[src/rtl/mem_arb_pkg.sv]
// Shared types and constants for the IF/MEM memory-port arbiter.
package mem_arb_pkg;

  // Arbiter phases: waiting for a request, waiting on memory, acking.
  typedef enum logic [1:0] {
    IDLE = 2'd0,
    BUSY = 2'd1,
    RESP = 2'd2
  } arb_state_t;

  // Owner encoding for the transaction in flight.
  localparam logic OWNER_IF = 1'b0;
  localparam logic OWNER_DM = 1'b1;

  // Data and address width of both ports and the memory side.
  localparam int WORD_W = 32;

  // Read data returned for write acks and for timed-out accesses.
  localparam logic [WORD_W-1:0] RDATA_FORCED = '0;

endpackage

[src/rtl/mem_arb_timer.sv]
// Timeout counter for the arbiter's BUSY phase. The count is reloaded with
// zero whenever clr_i is high and advances while en_i is high; expire_o
// flags the last allowed cycle so the arbiter can force completion.
module mem_arb_timer #(
  parameter int TIMEOUT_CYC = 64
) (
  input  logic clk_i,
  input  logic rst_i,
  input  logic clr_i,
  input  logic en_i,
  output logic expire_o
);

  localparam int CW = (TIMEOUT_CYC > 1) ? $clog2(TIMEOUT_CYC) : 1;
  localparam logic [CW-1:0] LAST = CW'(TIMEOUT_CYC - 1);

  logic [CW-1:0] cnt_q;
  logic [CW-1:0] cnt_d;

  // Next count: reload to zero on clear, otherwise count enabled cycles.
  always_comb begin
    cnt_d = cnt_q;
    if (clr_i) begin
      cnt_d = '0;
    end else if (en_i) begin
      cnt_d = cnt_q + 1'b1;
    end
  end

  // Counter register with synchronous reset.
  always_ff @(posedge clk_i) begin
    if (rst_i) begin
      cnt_q <= '0;
    end else begin
      cnt_q <= cnt_d;
    end
  end

  // High only during the final permitted BUSY cycle; the arbiter leaves
  // BUSY on that edge, so this never stays high for more than one cycle.
  assign expire_o = en_i & (cnt_q == LAST);

endmodule

[src/rtl/mem_port_arbiter.sv]
// Shares one single-port memory between instruction fetch (IF) and the
// data-memory stage (MEM). MEM has priority, but after STARVE_LIM
// consecutive MEM grants taken while IF was waiting, IF is served next.
// Each access is IDLE -> BUSY (issue + wait) -> RESP (one-cycle ack).
module mem_port_arbiter
  import mem_arb_pkg::*;
#(
  parameter int STARVE_LIM  = 4,
  parameter int TIMEOUT_CYC = 64
) (
  input  logic              clk_i,
  input  logic              rst_i,
  input  logic              if_req_i,
  input  logic [WORD_W-1:0] if_addr_i,
  output logic              if_ack_o,
  output logic [WORD_W-1:0] if_rdata_o,
  input  logic              dm_req_i,
  input  logic              dm_we_i,
  input  logic [WORD_W-1:0] dm_addr_i,
  input  logic [WORD_W-1:0] dm_wdata_i,
  output logic              dm_ack_o,
  output logic [WORD_W-1:0] dm_rdata_o,
  output logic              mem_en_o,
  output logic              mem_we_o,
  output logic [WORD_W-1:0] mem_addr_o,
  output logic [WORD_W-1:0] mem_wdata_o,
  input  logic [WORD_W-1:0] mem_rdata_i,
  input  logic              mem_ready_i,
  output logic              stall_o,
  output logic              err_o
);

  // Streak counter is 4 bits because STARVE_LIM is limited to 1..15.
  localparam logic [3:0] LIM = 4'(STARVE_LIM);

  arb_state_t        state_q;
  logic              owner_q;
  logic [3:0]        streak_q;
  logic [3:0]        streak_d;
  logic              mem_en_q;
  logic              mem_we_q;
  logic [WORD_W-1:0] mem_addr_q;
  logic [WORD_W-1:0] mem_wdata_q;
  logic              if_ack_q;
  logic [WORD_W-1:0] if_rdata_q;
  logic              dm_ack_q;
  logic [WORD_W-1:0] dm_rdata_q;
  logic              err_q;

  logic              dm_grant;
  logic              if_grant;
  logic              tmo_expire;
  logic              in_busy;
  logic [WORD_W-1:0] resp_data;

  assign in_busy = (state_q == BUSY);

  // BUSY-phase timeout counter; held at zero outside BUSY so every access
  // starts counting from its first BUSY cycle.
  mem_arb_timer #(
    .TIMEOUT_CYC (TIMEOUT_CYC)
  ) u_timer (
    .clk_i    (clk_i),
    .rst_i    (rst_i),
    .clr_i    (~in_busy),
    .en_i     (in_busy),
    .expire_o (tmo_expire)
  );

  // Grant decision and streak update, meaningful only while IDLE: MEM wins
  // unless IF has already waited through STARVE_LIM MEM grants.
  always_comb begin
    dm_grant = dm_req_i & ~(if_req_i & (streak_q == LIM));
    if_grant = if_req_i & ~dm_grant;
    streak_d = streak_q;
    if (dm_grant) begin
      if (if_req_i) begin
        streak_d = (streak_q >= LIM) ? LIM : streak_q + 4'd1;
      end else begin
        streak_d = '0;
      end
    end else if (if_grant) begin
      streak_d = '0;
    end
  end

  // Data returned with the ack: writes and timeouts return the fixed value.
  always_comb begin
    resp_data = RDATA_FORCED;
    if (mem_ready_i && !mem_we_q) begin
      resp_data = mem_rdata_i;
    end
  end

  // Arbiter FSM with all port-facing outputs registered; the ack and its
  // data are raised on entry to RESP and dropped on the way back to IDLE.
  always_ff @(posedge clk_i) begin
    if (rst_i) begin
      state_q     <= IDLE;
      owner_q     <= OWNER_IF;
      streak_q    <= '0;
      mem_en_q    <= 1'b0;
      mem_we_q    <= 1'b0;
      mem_addr_q  <= '0;
      mem_wdata_q <= '0;
      if_ack_q    <= 1'b0;
      if_rdata_q  <= '0;
      dm_ack_q    <= 1'b0;
      dm_rdata_q  <= '0;
      err_q       <= 1'b0;
    end else begin
      mem_en_q   <= 1'b0;
      if_ack_q   <= 1'b0;
      if_rdata_q <= '0;
      dm_ack_q   <= 1'b0;
      dm_rdata_q <= '0;
      case (state_q)
        IDLE: begin
          if (dm_grant || if_grant) begin
            state_q     <= BUSY;
            mem_en_q    <= 1'b1;
            streak_q    <= streak_d;
            owner_q     <= dm_grant ? OWNER_DM : OWNER_IF;
            mem_we_q    <= dm_grant & dm_we_i;
            mem_addr_q  <= dm_grant ? dm_addr_i : if_addr_i;
            mem_wdata_q <= dm_grant ? dm_wdata_i : '0;
          end
        end
        BUSY: begin
          if (mem_ready_i || tmo_expire) begin
            state_q <= RESP;
            if (!mem_ready_i) begin
              err_q <= 1'b1;
            end
            if (owner_q == OWNER_DM) begin
              dm_ack_q   <= 1'b1;
              dm_rdata_q <= resp_data;
            end else begin
              if_ack_q   <= 1'b1;
              if_rdata_q <= resp_data;
            end
          end
        end
        RESP: begin
          state_q <= IDLE;
        end
        default: begin
          state_q <= IDLE;
        end
      endcase
    end
  end

  assign mem_en_o    = mem_en_q;
  assign mem_we_o    = mem_we_q;
  assign mem_addr_o  = mem_addr_q;
  assign mem_wdata_o = mem_wdata_q;
  assign if_ack_o    = if_ack_q;
  assign if_rdata_o  = if_rdata_q;
  assign dm_ack_o    = dm_ack_q;
  assign dm_rdata_o  = dm_rdata_q;
  assign err_o       = err_q;

  // The pipeline holds while any request is still waiting for its ack.
  assign stall_o = (if_req_i & ~if_ack_q) | (dm_req_i & ~dm_ack_q);

endmodule

[config.mk]
export PLATFORM = ihp-sg13g2
export DESIGN_NAME = mem_port_arbiter
export DESIGN_NICKNAME = d
export VERILOG_FILES = /design/src/rtl/mem_arb_pkg.sv /design/src/rtl/mem_arb_timer.sv /design/src/rtl/mem_port_arbiter.sv
export SDC_FILE = /design/constraint.sdc
export NUM_CORES = 1
export LEC_CHECK = 0
export CORE_ASPECT_RATIO = 0.6
export CORE_MARGIN = 30
export CORE_UTILIZATION = 59
export DETAILED_ROUTE_END_ITERATION = 8
export DONT_BUFFER_PORTS = 1
export GPL_TIMING_DRIVEN = 0
export PLACE_DENSITY = 0.89
export SYNTH_ARGS = -nofsm -noshare
export SYNTH_HDL_FRONTEND = slang
export SYNTH_SLANG_ARGS = --single-unit
export TNS_END_PERCENT = 10
[constraint.sdc]
create_clock -name clk_i -period 1.15 [get_ports clk_i]
set_input_delay 0.0575 -clock clk_i [delete_from_list [all_inputs] [get_ports clk_i]]
set_output_delay 0.0575 -clock clk_i [all_outputs]
set_load 0.01 [all_outputs]
### After elaboration in Yosys (flattened, before gate mapping)

Cells that the tools add are included.

| cells by class | value |
|---|---|
| $lt $le $gt $ge | 1 |
| divide/modulo/power cells | 0 |
| equality and inequality tests | 5 |
| multiplexer cells | 14 |
| shift-type cells | 0 |
| reductions and logical operators | 15 |
| bitwise logic cells | 17 |
| $add $sub $neg | 2 |
| $mul | 0 |

Operator list:

| cell | number |
|---|---|
| 32-bit two-way mux | 3 |
| 4-bit two-way mux | 4 |
| 1-bit inverter | 9 |
| 4-bit OR reduction | 2 |
| 1-bit bitwise AND | 7 |
| 6-bit by 1-bit adder with 6-bit output (second input constant) | 1 |
| 6-bit == test (second input constant) | 1 |
| 3-bit AND reduction | 2 |
| 4-bit by 1-bit adder with 4-bit output (second input constant) | 1 |
| 4-bit by 3-bit == test with 1-bit output (second input constant) | 1 |
| 4-bit by 3-bit greater-or-equal comparator with 1-bit output (second input constant) | 1 |
| 1-bit two-way mux | 4 |
| 2-bit two-way mux | 2 |
| 2-bit case mux with 2 select lines | 1 |
| 2-bit AND reduction | 2 |
| 2-bit OR reduction | 2 |
| 3-bit OR reduction | 1 |
| 2-bit by 1-bit == test with 1-bit output (second input constant) | 1 |
| 2-bit zero test | 1 |
| 1-bit logical OR | 2 |
| 2-bit by 1-bit != test with 1-bit output (second input constant) | 1 |
| 2-bit != test (second input constant) | 1 |
| 2-bit nonzero test | 1 |
| 1-bit logical AND | 1 |
| 2 further kinds | 2 |

| word-level totals | value |
|---|---|
| output and inout port bits | 134 |
| bits in latches | 0 |
| logic and storage cells | 67 |
| memories | 0 |
| bits in registers | 146 |
| input bits | 134 |
| bits in writable memories | 0 |
| bits in read-only memories | 0 |

### Logic depth before layout (Yosys ltp)

Gate-level depths: netlist of the first run.

| logic depth | value |
|---|---|
| depth in word-level cells | 9 |
| depth in mapped cells | 7 |
| mapped depth without buffers | 4 |

### Modules after synthesis

A second synthesis of the first run with hierarchy kept.

| second synthesis, totals | value |
|---|---|
| cell total of the unflattened synthesis | 584 |
| area, all modules | 10973.5 um2 |

Modules (own cells, without submodules):

| module | area each (um2) | cells an instance | sequential area each (um2) | instances |
|---|---|---|---|---|
| mem_port_arbiter | 10432.8 | 553 | 6809.4 | 1 |
| mem_arb_timer | 540.7 | 31 | 293.9 | 1 |

### Worst setup path before layout of the first run

No wires, ideal clock.

| path | value |
|---|---|
| path type | register to register |
| from | reg state_q[1] |
| to | reg dm_rdata_q[20], in the netlist dm_rdata_o[20] |
| period minus slack after synthesis | 0.839 ns |
| library setup time | 0.121 ns |
| data arrival time | 0.718 ns |
| data required time | 1.029 ns |
| cell stages (with the launch flop) | 7 |
| path slack | 0.311 ns |
| buffers on the path | 3 |
| cell sequence | dfrbpq_1 -> nand3b_1 -> buf_4 -> nand3b_1 -> buf_4 -> buf_8 -> nor2_2 |

| between the ends | value |
|---|---|
| cells in the longest elaborated chain, start to end | 5 |
| elaborated cells on any way between the ends | 6 |
| classes of those cells | eq/ne: 1; bitwise: 3; reduce/logical: 2 |

RTL lines:

| what | RTL line | text |
|---|---|---|
| from (decl) | mem_port_arbiter.sv:36 | `arb_state_t state_q;` |
| from (signal assigned) | mem_port_arbiter.sv:99 | `state_q <= IDLE;` |
| from (signal assigned) | mem_port_arbiter.sv:120 | `state_q <= BUSY;` |
| from (signal assigned) | mem_port_arbiter.sv:131 | `state_q <= RESP;` |
| 2-bit by 1-bit == test with 1-bit output * | mem_port_arbiter.sv:56, mem_port_arbiter.sv:117 |  |
| 1-bit bitwise AND | mem_arb_timer.sv:41 | `assign expire_o = en_i & (cnt_q == LAST);` |
| 1-bit logical OR | mem_port_arbiter.sv:130 | `if (mem_ready_i \|\| tmo_expire) begin` |
| 1-bit inverter (no source line) | - |  |
| 4-bit OR reduction (no source line) * | - |  |
| to (signal assigned) | mem_port_arbiter.sv:137 | `dm_rdata_q <= resp_data;` |
| to (decl) | mem_port_arbiter.sv:47 | `logic [WORD_W-1:0] dm_rdata_q;` |

Every way passes the cells marked *; elsewhere a longest branch is shown, timed or not.
A chain may end at the register's enable or synchronous reset.

### Final worst setup path of the first run

| path | value |
|---|---|
| from | reg state_q[0] |
| to | reg mem_addr_q[27], in the netlist mem_addr_o[27] |

| between the ends | value |
|---|---|
| cells in the longest elaborated chain, start to end | 2 |

RTL lines:

| what | RTL line | text |
|---|---|---|
| 2-bit zero test | mem_port_arbiter.sv:117 | `case (state_q)` |
| 2-bit AND reduction (no source line) | - |  |
| to (signal assigned) | mem_port_arbiter.sv:125 | `mem_addr_q <= dm_grant ? dm_addr_i : if_addr_i;` |
| to (decl) | mem_port_arbiter.sv:42 | `logic [WORD_W-1:0] mem_addr_q;` |

No other way between the ends.

==> impl_metrics.ini, run 1 <==
[global_route]
antenna_found_initial = 0
globalRoute.totalOverflow = 0
grtUsageTotal_pct = 13.71
grt_pass1_vias = 6028
grt_max_degree = 17
grt_pass1_wl_mm = 56.47

[sta]
relSlewSlack_pct = 89.78
hold_slack_ns = 0.05424
max_freq_ghz = 0.8134
fin_ws_ns = -0.07936
drv_fanout = 1
fin_crit_sh_pct = 106.9
rsz0062_at_grt = yes
setup_violations = 61
worst_slew_pin_slew_ns = 0.2562
period_minus_slack_ns = 1.229
hold_violations = 0
fin_worst_skew_ns = 0.007237
drv_slew = 0

[placed_design]
place_area_sq_mm = 0.01229
io_buffers = 0
hpwl_mm = 25.06
place_congestion = 0.6005
post-place-ws_ns = -0.3547

[clock_tree]
clock_path_buffers = 3
root_buffer = buf_8
path_clk_slew_ns = 0.03
tritoncts = built
clock_latency_ns = 0.37
numCtsBuffers = 49
cts.sinks = 145
h-tree-depth = 5

[route]
first_pass_iters = 5
vias = 6450
drt-wirelength-per-cell_microns = 45.81
drtIter0Drc = 792
drtAntennaViolNets = 0
vias_per_cell = 6.649
route.detailed.drc = 0
wl_mm = 44.43

[critical_path]
crit_path_end_kind = flop
crit_family = buffers and inverters
slowest_delay_ns = 0.19
critical_path_class = flop to flop
cp_max_fo = 8
crit_buf_inv = 3
crit_cells = 7
r2r_cells = 7
worstPathCellList = or2_1 > or2_1 > buf_4 > buf_2 > buf_4 > a21oi_1 > a21oi_1
critPathRequiredTime_ns = 1.39
cp.arrival_ns = 1.47
slowest_stage = dfrbpq_2
cp-start-kind = flop

[floorplan]
die_h_microns = 165.6
placementRows = 27
ioPinCount = 268
taps = 0
core_sq_mm = 0.01793
die_w_microns = 235.9
start_util_pct = 61.10
dieArea_sq_mm = 0.03906

[finish]
fill_cells = 336
syn_to_final_growth_pct = 53.01
drive_above_1_share_pct = 18.04
final_nets = 1091
final_area_sq_mm = 0.01676
diodes = 0

[job]
drv_cap = 0

[logic_synthesis]
yosys_warnings = 1
synth_seq_cells = 145
netlist_instances = 576
mappedNetlistArea_sq_mm = 0.01096
synth.distinct_cells = 28
yosysSeqAreaShare_pct = 64.84
avgSynthCellArea_sq_um = 19.02

[run_status]
violations = fanout limit, setup timing
status = complete, but fails checks

[power]
p_per_area_mw_per_mm2 = 889.8
p_leak_nw = 275.5
ir_drop_uv = 14980
report.power.total_mw = 14.92

[min_path]
hold_path_class = input port to flop
holdPathStages = 3
## layer usage
layer	vias up	track usage [%]	routed length (microns)
Metal1	2665	-	-
Metal4	20	2.901	6145
Metal5	-	0	138
Metal3	644	18.22	16400
Metal2	3121	36.29	21750
## cells by family after synthesis
logic type	after synthesis	share of synthesized area, %
simple gates	231	17.36
flops	145	64.84
compound gates	141	11.87
buf+inv	53	5.200
xor+xnor	5	0.6625
other cells	1	0.06625
## synth_stat cells
cell type | count | area [sq um]
nor2_2 | 31 | 337.5
nand2_1 | 104 | 754.8
or3_1 | 1 | 12.70
nor4_1 | 1 | 10.89
nor3_1 | 1 | 9.072
a21oi_1 | 101 | 916.3
xor2_1 | 2 | 29.03
tiehi | 1 | 7.258
xnor2_1 | 3 | 43.55
nand2b_1 | 1 | 9.072
a21oi_2 | 2 | 29.03
inv_1 | 5 | 27.22
and2_1 | 2 | 18.14
a21o_1 | 3 | 38.10
or2_1 | 2 | 18.14
nor2_1 | 45 | 326.6
nand4_1 | 1 | 10.89
buf_4 | 8 | 116.1
dfrbpq_1 | 145 | 7103
o21ai_1 | 35 | 317.5
buf_1 | 14 | 101.6
buf_2 | 19 | 172.4
buf_8 | 6 | 141.5
inv_4 | 1 | 10.89
nand3_1 | 36 | 326.6
nand3b_1 | 2 | 25.40
and4_1 | 1 | 14.52
nor2b_1 | 3 | 27.22
## worst paths after layout
check | from | to | slack, ns
min | mem_ready_i | if_rdata_o[0] | 0.05
max | state_q[0] | mem_addr_o[27] | -0.08
max reg2reg | state_q[0] | mem_addr_o[27] | -0.08
min reg2reg | u_timer.cnt_q[0] | u_timer.cnt_q[0] | 0.34
## placed cells by master, fill, tap and decap left out, drive strengths merged
cell type / n
a21o: 3
a21oi: 103
and2: 2
and4: 1
buf: 148
dfrbpq: 145
dlygate4sd3: 134
inv: 21
nand2: 104
nand2b: 1
nand3: 36
nand3b: 2
nand4: 1
nor2: 76
nor2b: 3
nor3: 1
nor4: 1
o21ai: 35
or2: 2
or3: 1
tiehi: 145
xnor2: 3
xor2: 2
## sequential cells by signal, indices dropped and copies added (netlist names), 2 cells and up
register and flops:
mem_addr_o 32, u_timer.cnt_q 6, mem_wdata_o 32, state_q 2, dm_rdata_o 32, if_rdata_o 32
streak_q 3
## report_power, final
| group | switching [mW] | internal, mW |
|---|---|---|
| registers | 0.221 | 7.16 |
| logic | 0.740 | 0.645 |
| clock network | 1.99 | 4.16 |
| total | 2.95 | 12.0 |
## worst min-delay path, stage by stage
cell     delay, ns
buf_1         0.16
nand2_1       0.12
nor2_1        0.04
## metrics by stage
stage                     TNS (ns)  instances  utilization, %
after floorplan                  0        720               -
after global placement           0        720           66.93
after detailed placement    -15.19        760           68.55
after CTS                        0        960           90.26
after global routing        -4.680        970           93.49
final                       -1.421        970           93.49
## final cells by class
class | instances | area [sq um] | share of cell area (%)
Sequential cell | 145 | 7111 | 42.42
Multi-Input combinational cell | 377 | 3398 | 20.27
Timing Repair Buffer | 190 | 3014 | 17.98
Clock buffer | 49 | 1504 | 8.973
Tie cell | 145 | 1052 | 6.278
Buffer | 43 | 564.3 | 3.366
Clock inverter | 15 | 81.65 | 0.4871
Inverter | 6 | 38.10 | 0.2273
## what timing repair did
item,CTS,global route
hold buffers,134,0
pin swaps,1,15
setup buffers,3,13
resized for setup,30,77
endpoints found under the setup margin,79,114
hold endpoints to repair,136,0
cloned,0,0
No activity file was read; power rests on OpenSTA's default activity.
==> run 2: changes to the inputs <==
--- a/config.mk
+++ b/config.mk
@@ -12,6 +12,7 @@
 export DONT_BUFFER_PORTS = 1
 export GPL_TIMING_DRIVEN = 0
 export PLACE_DENSITY = 0.89
+export SETUP_SLACK_MARGIN = 0.15
 export SYNTH_ARGS = -nofsm -noshare
 export SYNTH_HDL_FRONTEND = slang
 export SYNTH_SLANG_ARGS = --single-unit
==> impl_metrics.ini, run 2 <==
[run_status]
status = did not finish
stop_stage = global routing (5_1_grt)
stop_error = [ERROR DPL-0033] detailed placement checks failed during check placement.

[logic_synthesis]
ys.flop_type = dfrbpq_1
netlist_instances = 576
synth_comb_area_leader = simple AND/OR/NAND/NOR gates
synth.distinct_cells = 28
synth_seq_cells = 145
synth_compound_area_share_pct = 11.87
synth_top_area_share_pct = 64.84
synthTopCellsByArea = dfrbpq_1 65%, a21oi_1 8.4%, nand2_1 6.9%
yosysTopAreaCell = dfrbpq_1
yosysSeqAreaShare_pct = 64.84
yosys_warnings = 1
yosysMostFrequentCell = dfrbpq_1
muxShareOfSynthArea_pct = 0
synthTopCellsByCount = 145 x dfrbpq_1, 104 x nand2_1, 101 x a21oi_1, 45 x nor2_1, 36 x nand3_1
avgSynthCellArea_sq_um = 19.02
mappedNetlistArea_sq_mm = 0.01096
synthXorXnorAreaFrac_pct = 0.6625
synth-simple-area-share_pct = 17.36

[placed_design]
place_congestion = 0.6005
io_buffers = 0
hpwl_mm = 25.06
place_area_sq_mm = 0.01229
post-place-ws_ns = -0.3547

[clock_tree]
clock_path_buffers = 3
root_buffer = buf_8
h-tree-depth = 5
numCtsBuffers = 49
cts.sinks = 145

[floorplan]
die_w_microns = 235.9
placementRows = 27
die_h_microns = 165.6
start_util_pct = 61.10
ioPinCount = 268

[sta]
worst-ep-kind = sequential cell input
worstEndpointGrtRepair = mem_addr_o[11]$_SDFFE_PP0P_/D

[global_route]
antenna_found_initial = 1
grt_max_degree = 17
==> run 2: cell counts after synthesis <==
No cell type changed its count.
==> run 2: cell families after synthesis <==
family	Yosys count
AO/OA/AOI/OAI	141
XOR/XNOR	5
buffers and inverters	53
flip-flops	145
other	1
AND/OR/NAND/NOR	231
==> run 2: what timing repair did <==
action                                 4_1_cts
gates cloned                                 0
endpoints found under the hold margin      135
pin swaps                                   12
resized for setup                           73
hold buffers                               133
setup buffers                               14
setup endpoints to repair                  126
==> run 2: stage by stage <==
stage	hold WS [ns]	instances
floorplan	0.1211	720
global placement	0.1497	720
detailed placement	0.1510	760
CTS	0.01654	971
==> run 3: changes to the inputs <==
--- a/config.mk
+++ b/config.mk
@@ -5,14 +5,12 @@
 export SDC_FILE = /design/constraint.sdc
 export NUM_CORES = 1
 export LEC_CHECK = 0
-export CORE_ASPECT_RATIO = 0.6
 export CORE_MARGIN = 30
-export CORE_UTILIZATION = 59
+export CORE_UTILIZATION = 40
 export DETAILED_ROUTE_END_ITERATION = 8
 export DONT_BUFFER_PORTS = 1
 export GPL_TIMING_DRIVEN = 0
-export PLACE_DENSITY = 0.89
-export SETUP_SLACK_MARGIN = 0.15
+export PLACE_DENSITY_LB_ADDON = 0.15
 export SYNTH_ARGS = -nofsm -noshare
 export SYNTH_HDL_FRONTEND = slang
 export SYNTH_SLANG_ARGS = --single-unit
==> impl_metrics.ini, run 3 (same netlist as run 1, synthesis figures left out) <==
[clock_tree]
root_buffer = buf_8
clock_path_buffers = 3
tritoncts = built
path_clk_slew_ns = 0.03
h-tree-depth = 5
cts.sinks = 145
numCtsBuffers = 49
clock_latency_ns = 0.37

[floorplan]
core_sq_mm = 0.02684
die_h_microns = 225.5
dieArea_sq_mm = 0.05085
die_w_microns = 225.5
taps = 0
start_util_pct = 40.82
ioPinCount = 268
placementRows = 43

[critical_path]
crit_path_end_kind = flop
critical_path_class = flop to flop
cp_max_fo = 8
cp.arrival_ns = 1.33
cp-start-kind = flop
critPathRequiredTime_ns = 1.39
r2r_cells = 9

[sta]
drv_slew = 0
setup_violations = 0
fin_worst_skew_ns = 0.004338
period_minus_slack_ns = 1.094
fin_ws_ns = 0.05608
drv_fanout = 1
max_freq_ghz = 0.9141
fin_tns_setup_ns = 0
hold_violations = 0
worst_slew_pin_slew_ns = 0.2442
fin_crit_sh_pct = 95.12
relSlewSlack_pct = 90.26
rsz0062_at_grt = yes

[finish]
final_nets = 1083
diodes = 0
syn_to_final_growth_pct = 49.17
final_cells = 962
final_common_cell = tiehi
mostFrequentLayoutCells = 145 x tiehi, 142 x dfrbpq_1, 134 x dlygate4sd3_1
fill_cells = 1291
drive_above_1_share_pct = 15.59

[placed_design]
hpwl_mm = 24.87
post-place-ws_ns = -0.3026
io_buffers = 0
place_congestion = 0.6105
dp.cells = 761

[global_route]
grt_pass1_wl_mm = 46.81
globalRoute.totalOverflow = 0
antenna_found_initial = 0
grtUsageTotal_pct = 8.566
grt_pass1_vias = 5529
grt_max_degree = 17

[power]
p_per_area_mw_per_mm2 = 883.7
power.share.sequential_pct = 51.0
p_comb_share_pct = 7.7
p_leak_nw = 801.4
switching_power_mw = 2.560
report.power.total_mw = 14.44
power.internal_mw = 11.88
clock_power_share_pct = 41.3
ir_drop_uv = 10340
swShare_pct = 17.73

[route]
drtIter0Drc = 282
vias = 5249
wl_mm = 33.09
first_pass_iters = 4
route.detailed.drc = 0
drt-wirelength-per-cell_microns = 34.40
vias_per_cell = 5.456
drtAntennaViolNets = 0

[min_path]
holdPathStages = 3
hold_path_class = input port to flop

[run_status]
status = complete, but fails checks
violations = fanout limit

[job]
drv_cap = 0
## run 3: area by class of cell
type	count	area, sq um	share of cell area (%)
clock inverter	15	81.65	0.4996
clock buffer	49	1504	9.204
inverter	6	38.10	0.2332
multi-input combinational	377	3279	20.06
tie	145	1052	6.439
sequential	145	7109	43.50
timing repair buffer	180	2749	16.82
buffer	45	529.8	3.242
## run 3: final timing paths
path               startpoint             end  slack, ns
setup / recovery   state_q[0]  mem_addr_o[12]       0.06
hold / removal    mem_ready_i   if_rdata_o[0]       0.01
setup reg to reg   state_q[0]  mem_addr_o[12]       0.06
hold reg to reg       owner_q        if_ack_o       0.31
## run 3: power groups by stage
| stage | logic [mW] | registers (mW) | clock network (mW) |
|---|---|---|---|
| after CTS | 1.03 | 7.37 | 6.02 |
| after detailed placement | 0.702 | 7.42 | 0 |
| final | 1.11 | 7.36 | 5.97 |
| after global placement | 0.617 | 7.41 | 0 |
| after global routing | 1.22 | 7.38 | 6.31 |
| after floorplan | 0.496 | 7.32 | 0 |
## run 3: stage by stage
stage	util, %	instance area, sq um	hold WS (ns)
final	60.89	16340	0.01102
after global placement	44.71	12000	0.1380
after detailed placement	45.82	12300	0.1411
after CTS	60.22	16160	0.007733
after floorplan	-	12000	0.1211
after global routing	60.89	16340	0.01001
## run 3: worst max-delay path, cell delays in order (launching register included)
cell,delay [ns]
dfrbpq_1,0.17
or2_1,0.14
nor2_2,0.08
buf_8,0.09
buf_8,0.07
buf_8,0.08
buf_8,0.07
buf_8,0.07
o21ai_1,0.09
a21oi_1,0.09
## run 3: routing by layer
layer	vias up	wire [microns]	GRT usage (%)
Metal5	-	4	0
Metal4	2	1245	0.4697
Metal3	161	14770	13.66
Metal2	2445	17070	20.95
Metal1	2641	-	-
## run 3: repair_timing
action                                  CTS  global route
gates resized for setup                  28            34
setup buffers                             1             4
endpoints found under the setup margin   71           102
hold buffers                            134             0
hold endpoints to repair                137             0
pin swaps                                 0            10
==> run 4: changes to the inputs <==
--- a/config.mk
+++ b/config.mk
@@ -5,6 +5,7 @@
 export SDC_FILE = /design/constraint.sdc
 export NUM_CORES = 1
 export LEC_CHECK = 0
+export ABC_AREA = 1
 export CORE_MARGIN = 30
 export CORE_UTILIZATION = 40
 export DETAILED_ROUTE_END_ITERATION = 8
==> impl_metrics.ini, run 4 <==
[run_status]
status = complete, but fails checks
violations = hold timing, fanout limit, setup timing

[route]
drtIter0Drc = 223
vias = 5546
first_pass_iters = 4
drt-wirelength-per-cell_microns = 31.87
wl_mm = 34.29
route.metal3.wl_mm = 15.24
vias_per_cell = 5.154
top_layer_used = Metal4
route.detailed.drc = 0
wl_metal4_microns = 724
drtAntennaViolNets = 0
wl_metal2_mm = 18.33

[finish]
fill_cells = 1403
drive_above_1_share_pct = 19.61
final_common_cell = tiehi
mostFrequentLayoutCells = 145 x tiehi, 141 x dfrbpq_1, 131 x dlygate4sd3_1
final_nets = 1197
fin_util_pct = 61.09
syn_to_final_growth_pct = 50.94
diodes = 0

[sta]
fin_crit_sh_pct = 102.9
fin_ws_ns = -0.03374
max_freq_ghz = 0.8448
worst_slew_pin_slew_ns = 0.2735
period_minus_slack_ns = 1.184
fin_tns_setup_ns = -0.4031
fin_worst_skew_ns = 0.003355
relSlewSlack_pct = 89.09
rsz0062_at_grt = yes
setup_violations = 28
hold_slack_ns = -0.01224
drv_fanout = 1
drv_slew = 0
hold_violations = 3

[floorplan]
die_h_microns = 231.7
placementRows = 45
dieArea_sq_mm = 0.05370
taps = 0
core_sq_mm = 0.02915
ioPinCount = 268
start_util_pct = 40.47
die_w_microns = 231.7

[logic_synthesis]
yosysTopAreaCell = dfrbpq_1
yosysMostFrequentCell = dfrbpq_1
synth_top_area_share_pct = 60.21
ys.flop_type = dfrbpq_1
synthTopCellsByArea = dfrbpq_1 60%, nor2b_1 7.9%, nand2_1 6.6%
synthTopCellsByCount = 145 x dfrbpq_1, 108 x nand2_1, 103 x nor2b_1, 79 x inv_1, 71 x a21oi_1
avgSynthCellArea_sq_um = 17.53
netlist_instances = 673
yosysSeqAreaShare_pct = 60.21
mappedNetlistArea_sq_mm = 0.01180
synth.distinct_cells = 19
synth_seq_cells = 145
yosys_warnings = 1

[critical_path]
worstReg2RegStart = u_timer.cnt_q[0]
cp-start-kind = flop
critical_path_class = flop to flop
critPathLaunch = u_timer.cnt_q[0]
crit_path_end_kind = flop
critPathRequiredTime_ns = 1.39
cp.arrival_ns = 1.42
cp_max_fo = 3

[clock_tree]
clock_latency_ns = 0.37
clock_path_buffers = 3
cts.sinks = 145
root_buffer = buf_8
path_clk_slew_ns = 0.03
numCtsBuffers = 49
h-tree-depth = 5
tritoncts = built

[power]
p_comb_share_pct = 9.1
power.internal_mw = 12.05
ir_drop_uv = 35960
power.share.sequential_pct = 50.1
switching_power_mw = 2.574
p_per_area_mw_per_mm2 = 821.2
clock_power_share_pct = 40.8
swShare_pct = 17.61
p_leak_nw = 872.7

[global_route]
grt_pass1_vias = 5866
globalRoute.totalOverflow = 0
grt_pass1_wl_mm = 49.17
antenna_found_initial = 0
grt_max_degree = 17
grtUsageTotal_pct = 8.429

[placed_design]
place_congestion = 0.6043
io_buffers = 0
hpwl_mm = 25.54

[job]
drv_cap = 0

[min_path]
hold_path_class = input port to flop
hold_start = mem_ready_i
==> run 4: cell count changes after synthesis, sizes merged, moves of 3 or more <==
cell and delta:
nor2b +158, inv +73, nor2 -66, a21oi -32, nand3 -31, nand2 +6
nor3 +6, buf -5, nand2b +4, a21o -3, xnor2 -3
==> run 4: area by class of cell <==
cell class                      instances  area [sq um]  share of cell area, %
Sequential cell                       145          7111                  39.93
Clock buffer                           49          1504                  8.447
Clock inverter                         15         81.65                 0.4585
Timing Repair Buffer                  195          3117                  17.51
Tie cell                              145          1052                  5.910
Buffer                                 42         653.2                  3.668
Multi-Input combinational cell        406          3850                  21.62
Inverter                               79         437.3                  2.456
==> run 4: critical path, stage by stage, from the launching register on <==
cell      delay (ns)
dfrbpq_2        0.18
nand2_2         0.07
nor3_2          0.11
nand3_1         0.16
buf_1           0.11
buf_1           0.07
buf_1           0.07
buf_1           0.06
buf_2           0.08
nand2b_1        0.09
a21oi_1         0.07
==> run 4: power groups by stage <==
stage	clock [mW]	combinational [mW]	sequential, mW
floorplan	0	0.634	7.29
global placement	0	0.767	7.38
detailed placement	0	0.855	7.38
CTS	6.04	1.25	7.33
global route	6.32	1.46	7.34
finish	5.97	1.33	7.32
==> run 4: kinds of logic after synthesis <==
group           Yosys count  synth area share, %
simple gates            299                23.13
other cells               1              0.06152
flops                   145                60.21
buf+inv                 121                8.367
compound gates          107                8.228
==> run 4: path summary, 6_finish.rpt <==
path | end | slack, ns | cells after the start
setup / recovery | err_o | -0.03 | 10
hold / removal | dm_rdata_o[31] | -0.01 | 4
setup reg to reg | err_o | -0.03 | 10
hold reg to reg | u_timer.cnt_q[5] | 0.31 | 2
==> run 4: stage by stage <==
step | power (mW) | hold slack, ns | cells | worst slack, ns | cell area [sq um]
2_1_floorplan | 7.927 | 0.1674 | 817 | 0.1334 | 12840
3_3_place_gp | 8.143 | 0.1716 | 817 | -0.09650 | 12840
3_5_place_dp | 8.235 | 0.1736 | 856 | -0.6060 | 13130
4_1_cts | 14.62 | 0.01132 | 1073 | -0.04376 | 17490
5_1_grt | 15.12 | 0.003365 | 1076 | -0.1392 | 17810
6_report | 14.62 | -0.01224 | 1076 | -0.03374 | 17810
==> run 4: repair_timing <==
| action | in CTS | in global routing |
|---|---|---|
| setup buffers | 23 | 4 |
| endpoints found under the setup margin | 130 | 129 |
| pin swaps | 5 | 6 |
| resized for setup | 76 | 65 |
| hold buffers | 131 | 0 |
| hold endpoints to repair | 135 | 0 |
==> run 4: routing by layer <==
layer	track usage [%]	vias up
Metal1	-	2842
Metal5	0	-
Metal4	0.09653	0
Metal3	13.42	135
Metal2	21.02	2569
